### config.mk
export PLATFORM = asap7
export DESIGN_NAME = time_parameters_with_reprogrammability
export DESIGN_NICKNAME = d
export VERILOG_FILES = /design/src/rtl/time_parameters_with_reprogrammability.sv
export SDC_FILE = /design/constraint.sdc
export NUM_CORES = 1
export LEC_CHECK = 0
export BUFFER_PORTS_ARGS = -buffer_cell BUFx4_ASAP7_75t_R
export CAP_MARGIN = 10
export CORE_MARGIN = 0.5
export CORE_UTILIZATION = 56
export CORNER = BC
export CTS_CLUSTER_SIZE = 16
export DETAILED_ROUTE_END_ITERATION = 8
export PLACE_DENSITY = 0.79
export SLEW_MARGIN = 20
export SYNTH_ARGS = -nofsm -noshare
export SYNTH_HDL_FRONTEND = slang
export SYNTH_SLANG_ARGS = --single-unit
### constraint.sdc
# times in ps, capacitances in fF
create_clock -name clock -period 209 [get_ports clock]
set_input_delay 41.8 -clock clock [delete_from_list [all_inputs] [get_ports clock]]
set_output_delay 41.8 -clock clock [all_outputs]
set_load 5 [all_outputs]
### src/rtl/time_parameters_with_reprogrammability.sv
// time_parameters_with_reprogrammability: four reprogrammable timer parameters for the car security FSM.
// Define TIME_PARAM_ZERO_CLAMP_EN to store 1 whenever 0 is written.
module time_parameters_with_reprogrammability #(
  parameter int WIDTH = 4,
  parameter int DEFAULT_ARM_DELAY = 6,
  parameter int DEFAULT_DRIVER_DELAY = 8,
  parameter int DEFAULT_PASSENGER_DELAY = 15,
  parameter int DEFAULT_ALARM_ON = 10
) (
  input  logic             clock,
  input  logic             systemReset,
  input  logic             reprogram,
  input  logic [1:0]       timeParameterSelector,
  input  logic [WIDTH-1:0] timeValue,
  input  logic [1:0]       interval,
  output logic [WIDTH-1:0] value,
  output logic             reprogramDone
);
  logic [WIDTH-1:0] slot [4];
  logic [2:0] sync;
  logic write_strobe;
  logic [WIDTH-1:0] wdata;
  // Sync flops reset high so a button held through reset release is not seen as an edge
  assign write_strobe = sync[1] & ~sync[2];
`ifdef TIME_PARAM_ZERO_CLAMP_EN
  assign wdata = (timeValue == '0) ? WIDTH'(1) : timeValue;
`else
  assign wdata = timeValue;
`endif
  assign value = slot[interval];
  always_ff @(posedge clock or negedge systemReset) begin
    if (!systemReset) begin
      sync <= 3'b111;
      reprogramDone <= 1'b0;
      slot[0] <= WIDTH'(DEFAULT_ARM_DELAY);
      slot[1] <= WIDTH'(DEFAULT_DRIVER_DELAY);
      slot[2] <= WIDTH'(DEFAULT_PASSENGER_DELAY);
      slot[3] <= WIDTH'(DEFAULT_ALARM_ON);
    end else begin
      sync <= {sync[1:0], reprogram};
      reprogramDone <= write_strobe;
      if (write_strobe) slot[timeParameterSelector] <= wdata;
    end
  end
endmodule

### asap7_excerpts/config.mk
# From asap7/config.mk (excerpt)
# The design's config.mk overrides what is set with ?=.
export DONT_USE_CELLS          = *x1p*_ASAP7* *xp*_ASAP7*
export DONT_USE_CELLS          += SDF* ICG*
export IO_PLACER_H             ?= M4
export IO_PLACER_V             ?= M5
export PLACE_DENSITY ?= 0.60
export MIN_ROUTING_LAYER       ?= M2
export MIN_CLK_ROUTING_LAYER   ?= M4
export MAX_ROUTING_LAYER       ?= M7
### asap7_excerpts/tech.lef
# From asap7/lef/asap7_tech_1x_201209.lef (excerpt)
LAYER M2
  TYPE ROUTING ;
  DIRECTION HORIZONTAL ;
  WIDTH 0.018 ;
  PITCH 0.045 0.036 ;
END M2
LAYER M3
  TYPE ROUTING ;
  DIRECTION VERTICAL ;
  PITCH 0.036 ;
  WIDTH 0.018 ;
END M3
LAYER M4
  TYPE ROUTING ;
  DIRECTION HORIZONTAL ;
  PITCH 0.048 ;
  WIDTH 0.024 ;
END M4
LAYER M5
  TYPE ROUTING ;
  DIRECTION VERTICAL ;
  PITCH 0.048 ;
  WIDTH 0.024 ;
END M5
LAYER M6
  TYPE ROUTING ;
  DIRECTION HORIZONTAL ;
  PITCH 0.064 ;
  WIDTH 0.032 ;
END M6
LAYER M7
  TYPE ROUTING ;
  DIRECTION VERTICAL ;
  PITCH 0.064 ;
  WIDTH 0.032 ;
  TYPE ROUTING ;
  DIRECTION VERTICAL ;
END M7
# From asap7/lef/asap7sc7p5t_28_R_1x_220121a.lef (excerpt)
SITE asap7sc7p5t
  CLASS CORE ;
  SIZE 0.054 BY 0.270 ;
END asap7sc7p5t
### asap7_excerpts/setRC.tcl
# From asap7/setRC.tcl (excerpt)
# kohm/um and fF/um, for estimates until the routed wires are extracted.
set_layer_rc -layer M2 -resistance 4.62311E-02 -capacitance 1.84542E-01
set_layer_rc -layer M3 -resistance 3.63251E-02 -capacitance 1.53955E-01
set_layer_rc -layer M4 -resistance 2.03083E-02 -capacitance 1.89434E-01
set_layer_rc -layer M5 -resistance 1.93005E-02 -capacitance 1.71593E-01
set_layer_rc -layer M6 -resistance 1.18619E-02 -capacitance 1.76146E-01
set_layer_rc -layer M7 -resistance 1.25311E-02 -capacitance 1.47030E-01
set_wire_rc -signal -resistance 3.23151E-02 -capacitance 1.73323E-01
set_wire_rc -clock -resistance 5.13971E-02 -capacitance 1.44549E-01
### asap7_excerpts/cells.lib
/* Parts of the Liberty data used for synthesis and timing (excerpt, values as in the source).
   Cells: for some kinds of gate, the type with the most instances after synthesis (run 1). Some
   cells of the worst setup path after layout (run 1) are included. Some of that path's arcs have
   their delay table, in full. Where several tables fit an arc's edges, the slowest sets its delay;
   tables that set no delay on this path are left out. Units and nominal conditions, the same in
   each file, are given once. Other cells, attributes and tables are omitted. */
/* asap7/lib/NLDM/asap7sc7p5t_AO_RVT_FF_nldm_211120.lib.gz */
library (asap7sc7p5t_AO_RVT_FF_nldm_211120) {
  delay_model : table_lookup;
  capacitive_load_unit (1,ff);
  leakage_power_unit : "1pW";
  time_unit : "1ps";
  voltage_unit : "1V";
  nom_temperature : 0;
  nom_voltage : 0.77;
  operating_conditions (PVT_0P77V_0C) {
    process : 1;
    temperature : 0;
    voltage : 0.77;
  }
  lu_table_template (delay_template_7x7_x1) {
    variable_1 : input_net_transition;
    variable_2 : total_output_net_capacitance;
  }
  cell (AO21x1_ASAP7_75t_R) {
    area : 0.08748;
    leakage_power () {
      value : 82.0151;
    }
    pin (Y) {
      direction : output;
      function : "(A1 * A2) + (B)";
      max_capacitance : 46.08;
    }
    pin (A1) {
      direction : input;
      capacitance : 0.620008;
    }
    pin (A2) {
      direction : input;
      capacitance : 0.634173;
    }
    pin (B) {
      direction : input;
      capacitance : 0.634463;
    }
  }
  cell (AO21x2_ASAP7_75t_R) {
    area : 0.10206;
    pin (Y) {
      direction : output;
      function : "(A1 * A2) + (B)";
      max_capacitance : 92.16;
      timing () {
        related_pin : "B";
        timing_sense : positive_unate;
        timing_type : combinational;
        when : "(!A1 * A2)";
        cell_fall (delay_template_7x7_x1) {
          index_1 ("5, 10, 20, 40, 80, 160, 320");
          index_2 ("1.44, 2.88, 5.76, 11.52, 23.04, 46.08, 92.16");
          values ( \
            "18.1785, 20.662, 24.7912, 32.0245, 45.6313, 72.3767, 125.708", \
            "19.3055, 21.7976, 25.9234, 33.1678, 46.769, 73.5159, 126.852", \
            "21.5549, 24.0298, 28.1465, 35.3374, 48.9402, 75.6825, 129.015", \
            "25.3365, 27.9075, 32.0717, 39.3803, 53.0092, 79.7705, 133.095", \
            "30.9682, 33.6506, 37.9979, 45.4387, 59.1884, 86.004, 139.345", \
            "39.6962, 42.5885, 47.068, 54.7201, 68.611, 95.5175, 148.943", \
            "52.7352, 55.9266, 61.0743, 69.0658, 83.0827, 109.917, 163.409" \
          );
        }
      }
    }
    pin (A1) {
      direction : input;
      capacitance : 0.619635;
    }
    pin (A2) {
      direction : input;
      capacitance : 0.635558;
    }
    pin (B) {
      direction : input;
      capacitance : 0.635811;
    }
  }
}
/* asap7/lib/NLDM/asap7sc7p5t_INVBUF_RVT_FF_nldm_220122.lib.gz */
library (asap7sc7p5t_INVBUF_RVT_FF_nldm_211120) {
  lu_table_template (delay_template_7x7_x1) {
    variable_1 : input_net_transition;
    variable_2 : total_output_net_capacitance;
  }
  cell (BUFx4_ASAP7_75t_R) {
    area : 0.10206;
    pin (Y) {
      direction : output;
      function : "A";
      max_capacitance : 184.32;
      timing () {
        related_pin : "A";
        timing_sense : positive_unate;
        timing_type : combinational;
        cell_fall (delay_template_7x7_x1) {
          index_1 ("5, 10, 20, 40, 80, 160, 320");
          index_2 ("2.88, 5.76, 11.52, 23.04, 46.08, 92.16, 184.32");
          values ( \
            "18.9473, 21.5124, 25.7711, 33.1743, 46.9534, 73.9535, 127.789", \
            "20.4529, 23.065, 27.3391, 34.754, 48.5328, 75.5265, 129.343", \
            "23.9217, 26.5185, 30.7907, 38.1769, 51.9492, 78.9506, 132.736", \
            "30.1347, 32.7855, 37.0947, 44.4477, 58.1987, 85.1778, 138.958", \
            "38.9961, 41.8456, 46.309, 53.9355, 67.826, 94.7909, 148.461", \
            "51.3636, 54.4924, 59.4302, 67.4496, 81.4959, 108.576, 162.229", \
            "68.7158, 72.2414, 77.7109, 86.2596, 100.606, 127.462, 180.908" \
          );
        }
      }
    }
    pin (A) {
      direction : input;
      capacitance : 0.581966;
    }
  }
  cell (INVx1_ASAP7_75t_R) {
    area : 0.04374;
    leakage_power () {
      value : 32.6162;
    }
    pin (Y) {
      direction : output;
      function : "!A";
      max_capacitance : 46.08;
    }
    pin (A) {
      direction : input;
      capacitance : 0.683716;
    }
  }
}
/* asap7/lib/NLDM/asap7sc7p5t_OA_RVT_FF_nldm_211120.lib.gz */
library (asap7sc7p5t_OA_RVT_FF_nldm_211120) {
  lu_table_template (delay_template_7x7_x1) {
    variable_1 : input_net_transition;
    variable_2 : total_output_net_capacitance;
  }
  cell (OA211x2_ASAP7_75t_R) {
    area : 0.11664;
    pin (Y) {
      direction : output;
      function : "(A1 * B * C) + (A2 * B * C)";
      max_capacitance : 92.16;
      timing () {
        related_pin : "B";
        timing_sense : positive_unate;
        timing_type : combinational;
        when : "(A1 * A2 * C)";
        cell_fall (delay_template_7x7_x1) {
          index_1 ("5, 10, 20, 40, 80, 160, 320");
          index_2 ("1.44, 2.88, 5.76, 11.52, 23.04, 46.08, 92.16");
          values ( \
            "25.5709, 28.4498, 33.0229, 40.6906, 54.6497, 81.6411, 135.344", \
            "27.1545, 30.0301, 34.6137, 42.2793, 56.2518, 83.2508, 136.919", \
            "30.2822, 33.1619, 37.7473, 45.4664, 59.4371, 86.4662, 140.152", \
            "37.2423, 40.0897, 44.6696, 52.339, 66.1468, 93.1346, 146.809", \
            "48.6831, 51.7503, 56.5542, 64.3494, 78.3568, 105.297, 158.872", \
            "65.2794, 68.6959, 73.9071, 82.1731, 96.3258, 123.216, 176.919", \
            "90.0987, 93.9446, 99.7867, 108.586, 123.282, 150.49, 204.032" \
          );
        }
      }
    }
    pin (A1) {
      direction : input;
      capacitance : 0.541166;
    }
    pin (A2) {
      direction : input;
      capacitance : 0.570419;
    }
    pin (B) {
      direction : input;
      capacitance : 0.437017;
    }
    pin (C) {
      direction : input;
      capacitance : 0.447261;
    }
  }
  cell (OA21x2_ASAP7_75t_R) {
    area : 0.10206;
    leakage_power () {
      value : 118.393;
    }
    pin (Y) {
      direction : output;
      function : "(A1 * B) + (A2 * B)";
      max_capacitance : 92.16;
    }
    pin (A1) {
      direction : input;
      capacitance : 0.618357;
    }
    pin (A2) {
      direction : input;
      capacitance : 0.64849;
    }
    pin (B) {
      direction : input;
      capacitance : 0.636321;
    }
  }
}
/* asap7/lib/NLDM/asap7sc7p5t_SIMPLE_RVT_FF_nldm_211120.lib.gz */
library (asap7sc7p5t_SIMPLE_RVT_FF_nldm_250407) {
  cell (OR5x1_ASAP7_75t_R) {
    area : 0.11664;
    cell_leakage_power : 60.5018;
    leakage_power () {
      value : 60.5018;
    }
    pin (Y) {
      direction : output;
      function : "(A) + (B) + (C) + (D) + (E)";
      max_capacitance : 46.08;
    }
    pin (A) {
      direction : input;
      capacitance : 0.56734;
    }
    pin (B) {
      direction : input;
      capacitance : 0.522478;
    }
    pin (C) {
      direction : input;
      capacitance : 0.520474;
    }
    pin (D) {
      direction : input;
      capacitance : 0.52088;
    }
    pin (E) {
      direction : input;
      capacitance : 0.561649;
    }
  }
}
/* asap7/lib/NLDM/asap7sc7p5t_SEQ_RVT_FF_nldm_220123.lib */
library (asap7sc7p5t_SEQ_RVT_FF_nldm_220123) {
  cell (DFFASRHQNx1_ASAP7_75t_R) {
    area : 0.37908;
    leakage_power () {
      value : 190.671;
    }
    pin (QN) {
      direction : output;
      function : "IQN";
      max_capacitance : 46.08;
    }
    pin (CLK) {
      direction : input;
      capacitance : 0.503152;
    }
    pin (D) {
      direction : input;
      capacitance : 0.623429;
    }
    pin (RESETN) {
      direction : input;
      capacitance : 0.802909;
    }
    pin (SETN) {
      direction : input;
      capacitance : 1.16446;
    }
    ff (IQN,IQNN) {
      clear : "!SETN";
      clocked_on : "CLK";
      next_state : "!D";
      preset : "!RESETN";
    }
  }
}
# Word level (Yosys, flattened, before mapping)
# Index checks and enable logic that the tools add are counted.
[totals]
ff_bits = 20
out_inout_bits = 5
inputBits = 11
elab_cells = 20
[classes]
n_reduce_logical = 1
muxes = 6
magnitude_cmp = 3
n_bitwise = 4
[op_table]
columns = ["cell", "count"]
rows = [
  ["bitwise mux 16 bit", 1],
  ["two-way mux 4 bit", 3],
  ["binary-select mux 4 bit (select 2 bit)", 1],
  ["demux 4 bit (select 2 bit)", 1],
  ["greater-or-equal comparator 3 bit, second input constant", 2],
  ["NOT 2 -> 3 bit", 2],
  ["less-than comparator 3 x 1 -> 1 bit, second input constant", 1],
  ["AND 1 bit", 1],
  ["logical AND 1 bit", 1],
  ["NOT 1 bit", 1],
]

# Longest topological paths before layout
# Gate-level depths: netlist (run 1).
[depth]
depth_word = 6
mapped_depth = 5

# Worst setup path before layout (run 1)
# No wires, ideal clock.
[synth_path]
kind = "input to output"
startpoint = "input port interval[1]"
endpoint = "output port value[1]"
stages = 4
t_arrival_ps = 116.4
slack_ps = 50.8
n_path_buf = 2
path_cell_list = "BUFx6f -> BUFx6f -> OA211x2 -> AO21x2"
[synth_via]
elab_chain_len = 4
[synth_lines]
columns = ["element", "line", "source"]
rows = [
  ["start: declaration", "15", "input logic [1:0] interval,"],
  ["NOT 2 -> 3 bit (implied by the code)", "30", "assign value = slot[interval];"],
  ["binary-select mux 4 bit (select 2 bit)", "30", ""],
  ["two-way mux 4 bit (implied by the code) (2 in a row)", "30", ""],
  ["end: declaration", "16", "output logic [WIDTH-1:0] value,"],
]
# Every way passes these cells. The select of a mux whose other input is x is not followed.

# Worst setup path in the final report (run 1)
[layout_path]
startpoint = "register slot[5] in the netlist's numbering"
endpoint = "output port value[1]"
[layout_via]
elab_chain_len = 3
[layout_lines]
columns = ["element", "line", "source"]
rows = [
  ["start: declaration", "19", "logic [WIDTH-1:0] slot [4];"],
  ["start signal: indexed assignment", "42", "if (write_strobe) slot[timeParameterSelector] <= wdata;"],
  ["binary-select mux 4 bit (select 2 bit)", "30", ""],
  ["two-way mux 4 bit (implied by the code) (2 in a row)", "30", ""],
]
# Every way passes these cells. The select of a mux whose other input is x is not followed.

# Use of the excerpt's cells after synthesis (run 1)
[synth_cells_by_type]
columns = ["cell_type", "count", "area_um2"]
rows = [
  ["DFFASRHQNx1", 20, 7.582],
  ["INVx1", 19, 0.831],
  ["OR5x1", 12, 1.400],
  ["OA21x2", 12, 1.225],
  ["AO21x1", 8, 0.700],
  ["OA211x2", 4, 0.467],
  ["AO21x2", 4, 0.408],
  ["other types (14)", 29, 2.989],
  ["total", 108, 15.601],
]

# Worst setup path after layout (run 1), arc by arc
# With extracted wires. A load is pins plus wire; the timer also models wire resistance, so a delay can differ from the table's value at that load.
[layout_path_start]
kind = "register to output"
launch_clock_arrival_ps = 34.5
[layout_arcs]
columns = ["cell_type", "pins", "edge_in_out", "input_wire_delay_ps", "in_slew_ps", "fanout", "load_cap_fF", "arc_delay_ps"]
rows = [
  ["DFFASRHQNx1", "CLK->QN", "rise->rise", 0.0, 25.4, 2, 2.46, 49.8],
  ["NAND2x1", "A->Y", "rise->fall", 0.3, 25.2, 1, 0.50, 7.3],
  ["OA211x2", "B->Y", "fall->fall", 0.0, 9.5, 1, 0.79, 25.7],
  ["AO21x2", "B->Y", "fall->fall", 0.1, 9.5, 1, 0.61, 17.7],
  ["BUFx4", "A->Y", "fall->fall", 0.0, 6.0, 1, 5.11, 21.1],
]
[layout_path_end]
t_arrival_ps = 157.0
required_time_ps = 167.2
slack_ps = 10.2

==> reports/results.ini, run 1 <==
[synth]
synthAdderAreaFrac_pct = 0
synth_compound_area_share_pct = 17.94
synth_comb_area_leader = simple AND/OR/NAND/NOR gates
ys_types = 21
synth_area_sq_um = 15.60
yosysWarnings = 1
synth_xor_area_share_pct = 0
synth_seq_area_share_pct = 48.60
syn_inst = 108
ys_seq_elements = 20
avgSynthCellArea_sq_um = 0.1445
yosys.area_share.simple_pct = 19.91

[place]
finalWeightedCongestion = 0.4963
dpl.hpwl_um = 209.2
port_buffers = 15

[power]
intPower_uw = 255.1
power.share.clock_pct = 23.2
p_per_area_nw_per_um2 = 19850
irDropWorstVdd_mv = 10.16
power_uw = 369.3
seqPwrFrac_pct = 46.6
p_comb_share_pct = 30.2
leakagePower_nw = 7.992
power.switching_uw = 114.2
p_sw_share_pct = 30.92

[setup_path]
path_max_fanout = 2
slowest_delay_ps = 50
cp_top_family = flip-flops
crit_path_start_kind = register
cp.required_ps = 167
critPathCaptureType = output port
worst_path_max_delay_cell = DFFASRHQNx1
cp.arrival_ps = 157
crit_type = register to output port
crit_chain = NAND2x1 > OA211x2 > AO21x2 > BUFx4
cp_num_buf_inv = 1

[global_route]
grt_start_max_net_pins = 21
grt-ovfl-total = 0
first_global_vias = 1053
grt_pass1_wl_um = 466
track_usage_pct = 9.200

[routing]
drtIter0Drc = 23
drt_wl_total_um = 278
m2Wirelength_um = 104
vias = 1077
routed-wl-m3_um = 143
dr.pass1.iters = 3
dr_wl_m4_um = 25
wire_per_inst_um = 1.562
ant_nets = 0
drc = 0
vias_per_cell = 6.051

[sta]
worst_pin_slew_ps = 64.81
fin_setup_tns_ps = 0
drv_slew = 0
fin_crit_sh_pct = 95.10
fmax_ghz = 5.031
max_slew_margin_pct = 79.75
period_needed_ps = 198.8
hold_violations = 0
setup_viol = 0
rsz0062_at_grt = false
clock_skew_ps = 3.006

[finish]
final_layout_size_suffix_gt1_share_pct = 34.29
area_growth_pct = 19.25
layout.nets = 152
diodes = 0

[floorplanning]
ios = 16
start_util_pct = 58.06
core_sq_um = 26.87
die_w_um = 6.278
num_rows = 19
die_area_sq_um = 39.41
die_h_um = 6.278

[cts]
cts_resized = 0
post-cts-setup-buffers = 0
clockBufferDepth = 2
cts.sinks = 20
holdBufCountCts = 0
htreeDepth = 1
cts_buffers = 3
cts_root_buffer = BUFx2
path_clk_slew_ps = 25
cts_tree = done
clk_latency_ps = 35

[status]
status = finished, final reports clean

[hold_path]
min-delay-path-class = input port to register

[job]
maxCapViolations = 0

## power groups by stage
stage	Combinational [mW]	Clock, mW	Sequential, mW
2_1_floorplan	0.0896	0	0.173
3_3_place_gp	0.110	0	0.176
3_5_place_dp	0.111	0	0.176
4_1_cts	0.111	0.0862	0.172
5_1_grt	0.116	0.0901	0.173
6_report	0.112	0.0858	0.172
## flip-flops by register name, indices dropped and copies added (netlist names)
register and flops:
slot 16, reprogramDone 1, sync 3
## final cells by class
type                       instances  area [sq um]
fill                             140         8.267
sequential                        20         7.582
multi-input combinational         57         5.905
timing repair buffer              16         1.618
inverter                          23         1.123
tap                               38         1.108
tie                               20        0.8748
clock buffer                       4        0.3937
## layout by cell type, fill, tap and decap left out, drive strengths merged
master and count:
AND2 1, AND4 3, AND5 4, AO21 12, BUF 20, DFFASRHQN 20, INV 23, NAND2 4
NOR2 4, OA21 12, OA211 4, OR4 1, OR5 12, TIEHI 20
## through the flow
| stage | worst slack (ps) | std cells | hold slack [ps] | cell area [sq um] | util, % |
|---|---|---|---|---|---|
| global route | 7.280 | 178 | 6.476 | 18.60 | 69.23 |
| finish | 10.23 | 178 | 7.955 | 18.60 | 69.23 |
| global placement | 27.98 | 174 | 31.56 | 18.21 | 67.77 |
| CTS | 11.38 | 178 | 8.300 | 18.60 | 69.23 |
| detailed placement | 26.16 | 174 | 32.06 | 18.21 | 67.77 |
| floorplan | 50.76 | 127 | 16.01 | 16.43 | - |
## cell families after synthesis
logic type / count (synthesis)
flops: 20
compound gates: 28
simple gates: 29
other cells: 1
buf+inv: 30
## cell usage after synthesis
master	n	area [sq um]
BUFx2	1	0.07290
AND2x2	1	0.08748
AO21x2	4	0.4082
OR4x1	1	0.1021
AND5x1	4	0.4666
INVx5	1	0.1021
INVx1	19	0.8311
DFFASRHQNx1	20	7.582
AO21x1	8	0.6998
BUFx6f	3	0.4374
NOR2x1	4	0.3499
OR5x1	12	1.400
AND4x2	3	0.3499
INVx3	1	0.07290
BUFx3	2	0.1750
TIEHIx1	1	0.04374
BUFx12f	1	0.2624
INVx2	2	0.1166
OA211x2	4	0.4666
OA21x2	12	1.225
NAND2x1	4	0.3499
## path summary, 6_finish.rpt
kind                             start       end  slack, ps  cells past startpoint
max                            slot[5]  value[1]         10                      4
min                          reprogram   sync[0]          8                      1
max reg2reg                    sync[2]   slot[1]         63                      3
min reg2reg                    sync[0]   sync[1]         32                      1
max in group asynchronous  systemReset   slot[4]        170                      1
min in group asynchronous  systemReset   slot[0]         11                      1
## layer usage
| metal | GRT usage [%] | share of wire [%] | vias to the layer above |
|---|---|---|---|
| M1 | - | - | 424 |
| M2 | 21.55 | 37 | 578 |
| M3 | 18.56 | 51 | 65 |
| M4 | 2.789 | 9.0 | 10 |
| M5 | 2.444 | 1.8 | 0 |
| M6 | 0 | 0 | 0 |
| M7 | 0 | 0 | - |
(Power assumes the default switching activity.)
==> inputs of run 2 (changes only) <==
--- a/config.mk
+++ b/config.mk
@@ -7,12 +7,13 @@
 export LEC_CHECK = 0
 export BUFFER_PORTS_ARGS = -buffer_cell BUFx4_ASAP7_75t_R
 export CAP_MARGIN = 10
+export CORE_ASPECT_RATIO = 2
 export CORE_MARGIN = 0.5
-export CORE_UTILIZATION = 56
+export CORE_UTILIZATION = 45
 export CORNER = BC
 export CTS_CLUSTER_SIZE = 16
 export DETAILED_ROUTE_END_ITERATION = 8
-export PLACE_DENSITY = 0.79
+export PLACE_DENSITY = 0.66
 export SLEW_MARGIN = 20
 export SYNTH_ARGS = -nofsm -noshare
 export SYNTH_HDL_FRONTEND = slang
==> run 2 against run 1 <==
Effect of this change: via count is 2.9% lower; non-clock buffer count down 1; critical path type unchanged; clock power decreased by 32%; fmax grew 1.6%; critical endpoint is now value[2]; clock skew fell by 0.27 ps; sequential share of layout area is 0.81 points lower; largest power group unchanged; global-route usage down 1.8 points; wire length is 4.3% lower; count of clock-buffer cells in the layout down 1; setup slack better by 3.1 ps.
==> reports/results.ini, run 2 (synthesis results as in run 1) <==
[status]
status = finished, final reports clean

[cts]
htreeDepth = 1  ; unchanged
cts_root_buffer = BUFx2
cts_resized = 0  ; unchanged
cts_tree = done
cts.sinks = 20  ; unchanged
holdBufCountCts = 0  ; unchanged
cts_buffers = 3  ; unchanged
clockBufferDepth = 2  ; unchanged
post-cts-setup-buffers = 0  ; unchanged
path_clk_slew_ps = 22  ; -4 ps
clk_latency_ps = 33  ; -2 ps

[sta]
clock_skew_ps = 2.739  ; -0.2673 ps
period_needed_ps = 195.6  ; -3.126 ps
fin_crit_sh_pct = 93.61  ; -1.5 points
drv_slew = 0  ; unchanged
hold_violations = 0  ; unchanged
fin_setup_tns_ps = 0  ; unchanged
setup_viol = 0  ; unchanged
fmax_ghz = 5.111  ; +1.6%
rsz0062_at_grt = false
worst_pin_slew_ps = 72.92  ; +8.111 ps
max_slew_margin_pct = 77.21  ; -2.5 points

[setup_path]
cp_top_family = flip-flops
cp.required_ps = 167  ; about the same
slowest_delay_ps = 48  ; -2 ps
cp.arrival_ps = 154  ; -3 ps
critPathCaptureType = output port
cp_num_buf_inv = 1  ; unchanged
path_max_fanout = 2  ; unchanged
crit_chain = NAND2x1 > OA211x2 > AO21x2 > BUFx4
crit_path_start_kind = register
worst_path_max_delay_cell = DFFASRHQNx1
crit_type = register to output port

[floorplanning]
core_sq_um = 33.24  ; +24%
die_w_um = 5.163  ; -18%
ios = 16  ; unchanged
start_util_pct = 46.93  ; -11 points
die_area_sq_um = 48.15  ; +22%
num_rows = 30  ; +11
die_h_um = 9.326  ; +49%

[global_route]
grt-ovfl-total = 0  ; unchanged
grt_pass1_wl_um = 445  ; -4.5%
track_usage_pct = 7.372  ; -1.8 points
grt_start_max_net_pins = 21  ; unchanged
first_global_vias = 1023  ; -2.8%

[finish]
final_layout_size_suffix_gt1_share_pct = 33.33  ; -0.95 points
instances_no_fill = 198  ; +11%
nFillCells = 185  ; +32%
diodes = 0  ; unchanged
mostFrequentLayoutCells = 20 x DFFASRHQNx1, 20 x TIEHIx1, 19 x INVx1, 15 x BUFx4
layout.nets = 151  ; -0.66%
top_register = slot
area_growth_pct = 21.68
largest_reg_flops = 16  ; unchanged
largestRegisters = slot: 16 flops, sync: 3 flops, reprogramDone: 1 flops

[routing]
drc = 0  ; unchanged
drtIter0Drc = 7  ; -70%
vias_per_cell = 5.283  ; -13%
wire_per_inst_um = 1.343  ; -14%
vias = 1046  ; -2.9%
drt_wl_total_um = 266  ; -4.3%
ant_nets = 0  ; unchanged
dr.pass1.iters = 2  ; -1

[power]
leakagePower_nw = 7.774  ; -2.7%
irDropWorstVdd_mv = 4.336  ; -57%
p_per_area_nw_per_um2 = 18010  ; -9.3%

[place]
dpl.hpwl_um = 221.9  ; +6.1%
finalWeightedCongestion = 0.5258  ; +5.9%
dp.cells = 195  ; +12%
port_buffers = 15  ; unchanged

[job]
maxCapViolations = 0  ; unchanged

[hold_path]
min-delay-path-class = input port to register

run 2: cell types whose count changed in the layout (fill, tap and decap cells not counted):
cell,before,now
BUFx3,1,0
BUFx8,1,0
run 2: layer usage:
layer	vias to the layer above	wire length [um]	global-route usage (%)	part of all wire, %
M5	0	4	2.366	1.5
M1	421	-	-	-
M7	-	0	0	0
M4	7	13	1.751	4.9
M6	0	0	0	0
M2	572	87	13.43	33
M3	46	160	17.72	60
run 2: per-stage QoR:
step	power, mW	setup WS, ps	area (sq um)	util (%)	hold slack (ps)
after floorplan	0.2625	50.76	16.43	-	16.01
after global placement	0.2857	26.76	18.76	56.45	31.89
after detailed placement	0.2873	26.56	18.76	56.45	32.18
after CTS	0.3430	13.49	18.98	57.11	10.23
after global routing	0.3513	9.697	18.98	57.11	8.802
final	0.3418	13.36	18.98	57.11	10.60
run 2: final cells by class:
| class | instances | area [sq um] | area share (%) |
|---|---|---|---|
| Tap cell | 60 | 1.750 | 9.217 |
| Inverter | 23 | 1.123 | 5.914 |
| Sequential cell | 20 | 7.582 | 39.94 |
| Timing Repair Buffer | 15 | 1.531 | 8.064 |
| Multi-Input combinational cell | 57 | 5.905 | 31.11 |
| Clock buffer | 3 | 0.2187 | 1.152 |
| Tie cell | 20 | 0.8748 | 4.608 |
run 2: worst paths after layout:
| path | to | slack, ps | from | cells after the start |
|---|---|---|---|---|
| worst max-delay path | value[2] | 13 | slot[6] | 4 |
| worst min-delay path | sync[0] | 11 | reprogram | 1 |
| worst max register to register | slot[13] | 49 | sync[1] | 3 |
| worst min register to register | sync[1] | 32 | sync[0] | 1 |
| max in group asynchronous | sync[0] | 166 | systemReset | 1 |
| min in group asynchronous | reprogramDone | 11 | systemReset | 1 |
run 2: worst reg2reg max path, stage delays in order (launching register included):
cell and delay (ps):
DFFASRHQNx1 73, INVx3 23, AND4x2 33, OA21x2 18
run 2: power breakdown:
part           switching, mW  internal [mW]
Sequential            0.0159          0.157
Clock                 0.0387         0.0197
Combinational         0.0538         0.0569
Total                  0.108          0.233
==> inputs of run 3 (changes only) <==
--- a/config.mk
+++ b/config.mk
@@ -5,6 +5,7 @@
 export SDC_FILE = /design/constraint.sdc
 export NUM_CORES = 1
 export LEC_CHECK = 0
+export ABC_AREA = 1
 export BUFFER_PORTS_ARGS = -buffer_cell BUFx4_ASAP7_75t_R
 export CAP_MARGIN = 10
 export CORE_ASPECT_RATIO = 2
@@ -13,7 +14,7 @@
 export CORNER = BC
 export CTS_CLUSTER_SIZE = 16
 export DETAILED_ROUTE_END_ITERATION = 8
-export PLACE_DENSITY = 0.66
+export PLACE_DENSITY = 0.65
 export SLEW_MARGIN = 20
 export SYNTH_ARGS = -nofsm -noshare
 export SYNTH_HDL_FRONTEND = slang
==> run 3 against run 2 <==
Effect of this change: fmax is 4.0% higher; power is 15% higher; synthesized cell count is 25% higher; worst hold slack worse by 2.1 ps; critical path depth is 2 higher; critical endpoint is now value[3]; largest cell class is now multi-input gates.
==> reports/results.ini, run 3 <==
[routing]
vias_per_cell = 4.644  ; -12%
drtIter0Drc = 1  ; -6
vias = 1082  ; +3.4%
ant_nets = 0  ; unchanged
m2Wirelength_um = 93  ; +6.9%
drt_wl_total_um = 273  ; +2.6%
dr.pass1.iters = 2  ; unchanged
wire_per_inst_um = 1.172  ; -13%
dr_wl_m4_um = 15  ; +15%
drc = 0  ; unchanged
routed-wl-m3_um = 157  ; -1.9%

[floorplanning]
die_h_um = 10.33  ; +11%
start_util_pct = 46.51  ; -0.43 points
die_w_um = 5.666  ; +9.7%
ios = 16  ; unchanged
num_rows = 34  ; +13%
die_area_sq_um = 58.54  ; +22%
core_sq_um = 42.14  ; +27%

[synth]
synth_common_cells = 24 x INVx1, 20 x DFFASRHQNx1, 20 x OAI21x1
async_flop_share_pct = 100.0  ; unchanged
ys_types = 16  ; -24%
synth_top_area_share_pct = 38.69  ; -9.9 points
yosysTopAreaCell = DFFASRHQNx1
synth_seq_area_share_pct = 38.69  ; -9.9 points
yosysWarnings = 1  ; unchanged
synth_most_common_cell = INVx1
synthFlopType = DFFASRHQNx1
ys_seq_elements = 20  ; unchanged
synth_area_leaders = DFFASRHQNx1 39%, OAI21x1 12%, NAND3x1 9.8%
syn_inst = 135  ; +25%
synth_area_sq_um = 19.60  ; +26%
avgSynthCellArea_sq_um = 0.1452  ; +0.49%

[finish]
multi_input_area_sq_um = 9.798  ; +66%
top_register = slot
nFillCells = 237  ; +28%
seq_area_sq_um = 7.582  ; unchanged
diodes = 0  ; unchanged
mostFrequentLayoutCells = 24 x INVx1, 20 x OAI21x1, 20 x DFFASRHQNx1, 20 x TIEHIx1, 18 x NOR2x1
layout.nets = 177  ; +17%
final_layout_size_suffix_gt1_share_pct = 21.21  ; -12 points
largest_reg_flops = 16  ; unchanged
area_growth_pct = 19.19
instances_no_fill = 233  ; +18%
final_common_cell = INVx1
largestRegisters = slot: 16 flops, sync: 3 flops, reprogramDone: 1 flops

[cts]
cts_buffers = 3  ; unchanged
path_clk_slew_ps = 25  ; +4 ps
post-cts-setup-buffers = 0  ; unchanged
htreeDepth = 1  ; unchanged
clk_latency_ps = 34  ; about the same
cts_resized = 0  ; unchanged
clockBufferDepth = 2  ; unchanged
holdBufCountCts = 0  ; unchanged
cts_root_buffer = BUFx2
cts.sinks = 20  ; unchanged
cts_tree = done

[power]
p_sw_share_pct = 38.18  ; +6.5 points
seqPwrFrac_pct = 42.5  ; -8.0 points
power.switching_uw = 149.7  ; +38%
power.share.clock_pct = 21.8  ; +4.7 points
p_per_area_nw_per_um2 = 16780  ; -6.8%
intPower_uw = 242.3  ; +3.8%
irDropWorstVdd_mv = 5.599  ; +29%
p_comb_share_pct = 35.7  ; +3.3 points
leakagePower_nw = 9.775  ; +26%

[place]
dp.cells = 229  ; +17%
dpl.hpwl_um = 225.1  ; +1.4%
finalWeightedCongestion = 0.4960  ; -5.7%
port_buffers = 15  ; unchanged

[global_route]
use_m2_pct = 15.25  ; +1.8 points
grt-ovfl-total = 0  ; unchanged
grtUsagem4_pct = 1.110  ; -0.64 points
track_usage_pct = 6.821  ; -0.55 points
busiest_layer = M2
grt_pass1_wl_um = 484  ; +8.8%
grt_use_m3_pct = 14.46  ; -3.3 points
grt_start_max_net_pins = 21  ; unchanged
first_global_vias = 1082  ; +5.8%

[sta]
fmax_ghz = 5.316  ; +4.0%
hold_violations = 0  ; unchanged
clock_skew_ps = 2.801  ; +0.06244 ps
fin_setup_tns_ps = 0  ; unchanged
worst_pin_slew_ps = 85.51  ; +12.59 ps
max_slew_margin_pct = 73.28  ; -3.9 points
drv_slew = 0  ; unchanged
period_needed_ps = 188.1  ; -7.522 ps
rsz0062_at_grt = false
fin_crit_sh_pct = 90.01  ; -3.6 points
setup_viol = 0  ; unchanged

[setup_path]
cp_num_buf_inv = 3  ; +2
crit_path_start_kind = input port
cp_top_family = buffers and inverters
worst_path_max_delay_cell = BUFx4
path_common_cell = NOR2x1
slowest_delay_ps = 25  ; -23 ps
crit_chain = BUFx4 > INVx1 > NOR2x1 > NOR2x1 > NOR2x1 > BUFx4
cp.required_ps = 167  ; about the same
path_max_fanout = 13  ; +11
cp.arrival_ps = 146  ; -8 ps
crit_type = input port to output port
critPathCaptureType = output port

[job]
maxCapViolations = 0  ; unchanged

[hold_path]
min-delay-path-class = input port to register

[status]
status = finished, final reports clean

-- run 3: cell count changes in the layout (fill, tap and decap cells not counted), moves of 8 or more --
cell,change
NAND2x2,+12
NOR2x1,+14
OA21x2,-12
AOI21x1,+8
OAI21x1,+20
OR5x1,-12
AO21x1,-8
NAND3x1,+12
-- run 3: kinds of logic after synthesis --
kind of cell / synth area share [%]
AO/OA/AOI/OAI: 16.67
buffers and inverters: 11.09
flip-flops: 38.69
other: 0.2232
AND/OR/NAND/NOR: 33.33
-- run 3: cell type report --
| type | count | area share, % |
|---|---|---|
| multi-input combinational | 80 | 41.95 |
| sequential | 20 | 32.46 |
| tap | 68 | 8.489 |
| timing repair buffer | 15 | 6.554 |
| inverter | 26 | 5.119 |
| tie | 20 | 3.745 |
| clock buffer | 4 | 1.685 |
-- run 3: worst paths after layout --
kind	to	startpoint	depth (start not counted)	slack, ps
worst min register to register	sync[1]	sync[0]	1	32
min in group asynchronous	slot[0]	systemReset	1	10
worst max-delay path	value[3]	interval[0]	6	21
max in group asynchronous	slot[11]	systemReset	1	169
worst min-delay path	sync[0]	reprogram	1	9
worst max register to register	slot[13]	sync[1]	3	59
-- run 3: stage by stage --
stage / setup WS [ps] / power (mW) / cell area (sq um) / hold WS [ps] / utilization [%]
final: 20.88 / 0.3920 / 23.36 / 8.531 / 55.43
after global routing: 16.19 / 0.4076 / 23.36 / 5.685 / 55.43
after CTS: 21.57 / 0.3949 / 23.36 / 7.799 / 55.43
after detailed placement: 21.73 / 0.3116 / 22.96 / 32.73 / 54.50
after global placement: 22.24 / 0.3107 / 22.96 / 30.95 / 54.50
after floorplan: 47.74 / 0.2873 / 20.43 / 16.01 / -
-- run 3: power by group through the flow --
| stage | Clock (mW) | Combinational [mW] | Sequential, mW |
|---|---|---|---|
| 6_report | 0.0856 | 0.140 | 0.166 |
| 5_1_grt | 0.0913 | 0.148 | 0.168 |
| 4_1_cts | 0.0868 | 0.141 | 0.167 |
| 3_5_place_dp | 0 | 0.141 | 0.170 |
| 3_3_place_gp | 0 | 0.140 | 0.170 |
| 2_1_floorplan | 0 | 0.120 | 0.168 |
-- run 3: layer usage --
metal | up-vias | share of wire [%]
M7 | - | 0
M6 | 0 | 0
M5 | 0 | 2.6
M4 | 9 | 5.5
M3 | 31 | 58
M2 | 589 | 34
M1 | 453 | -
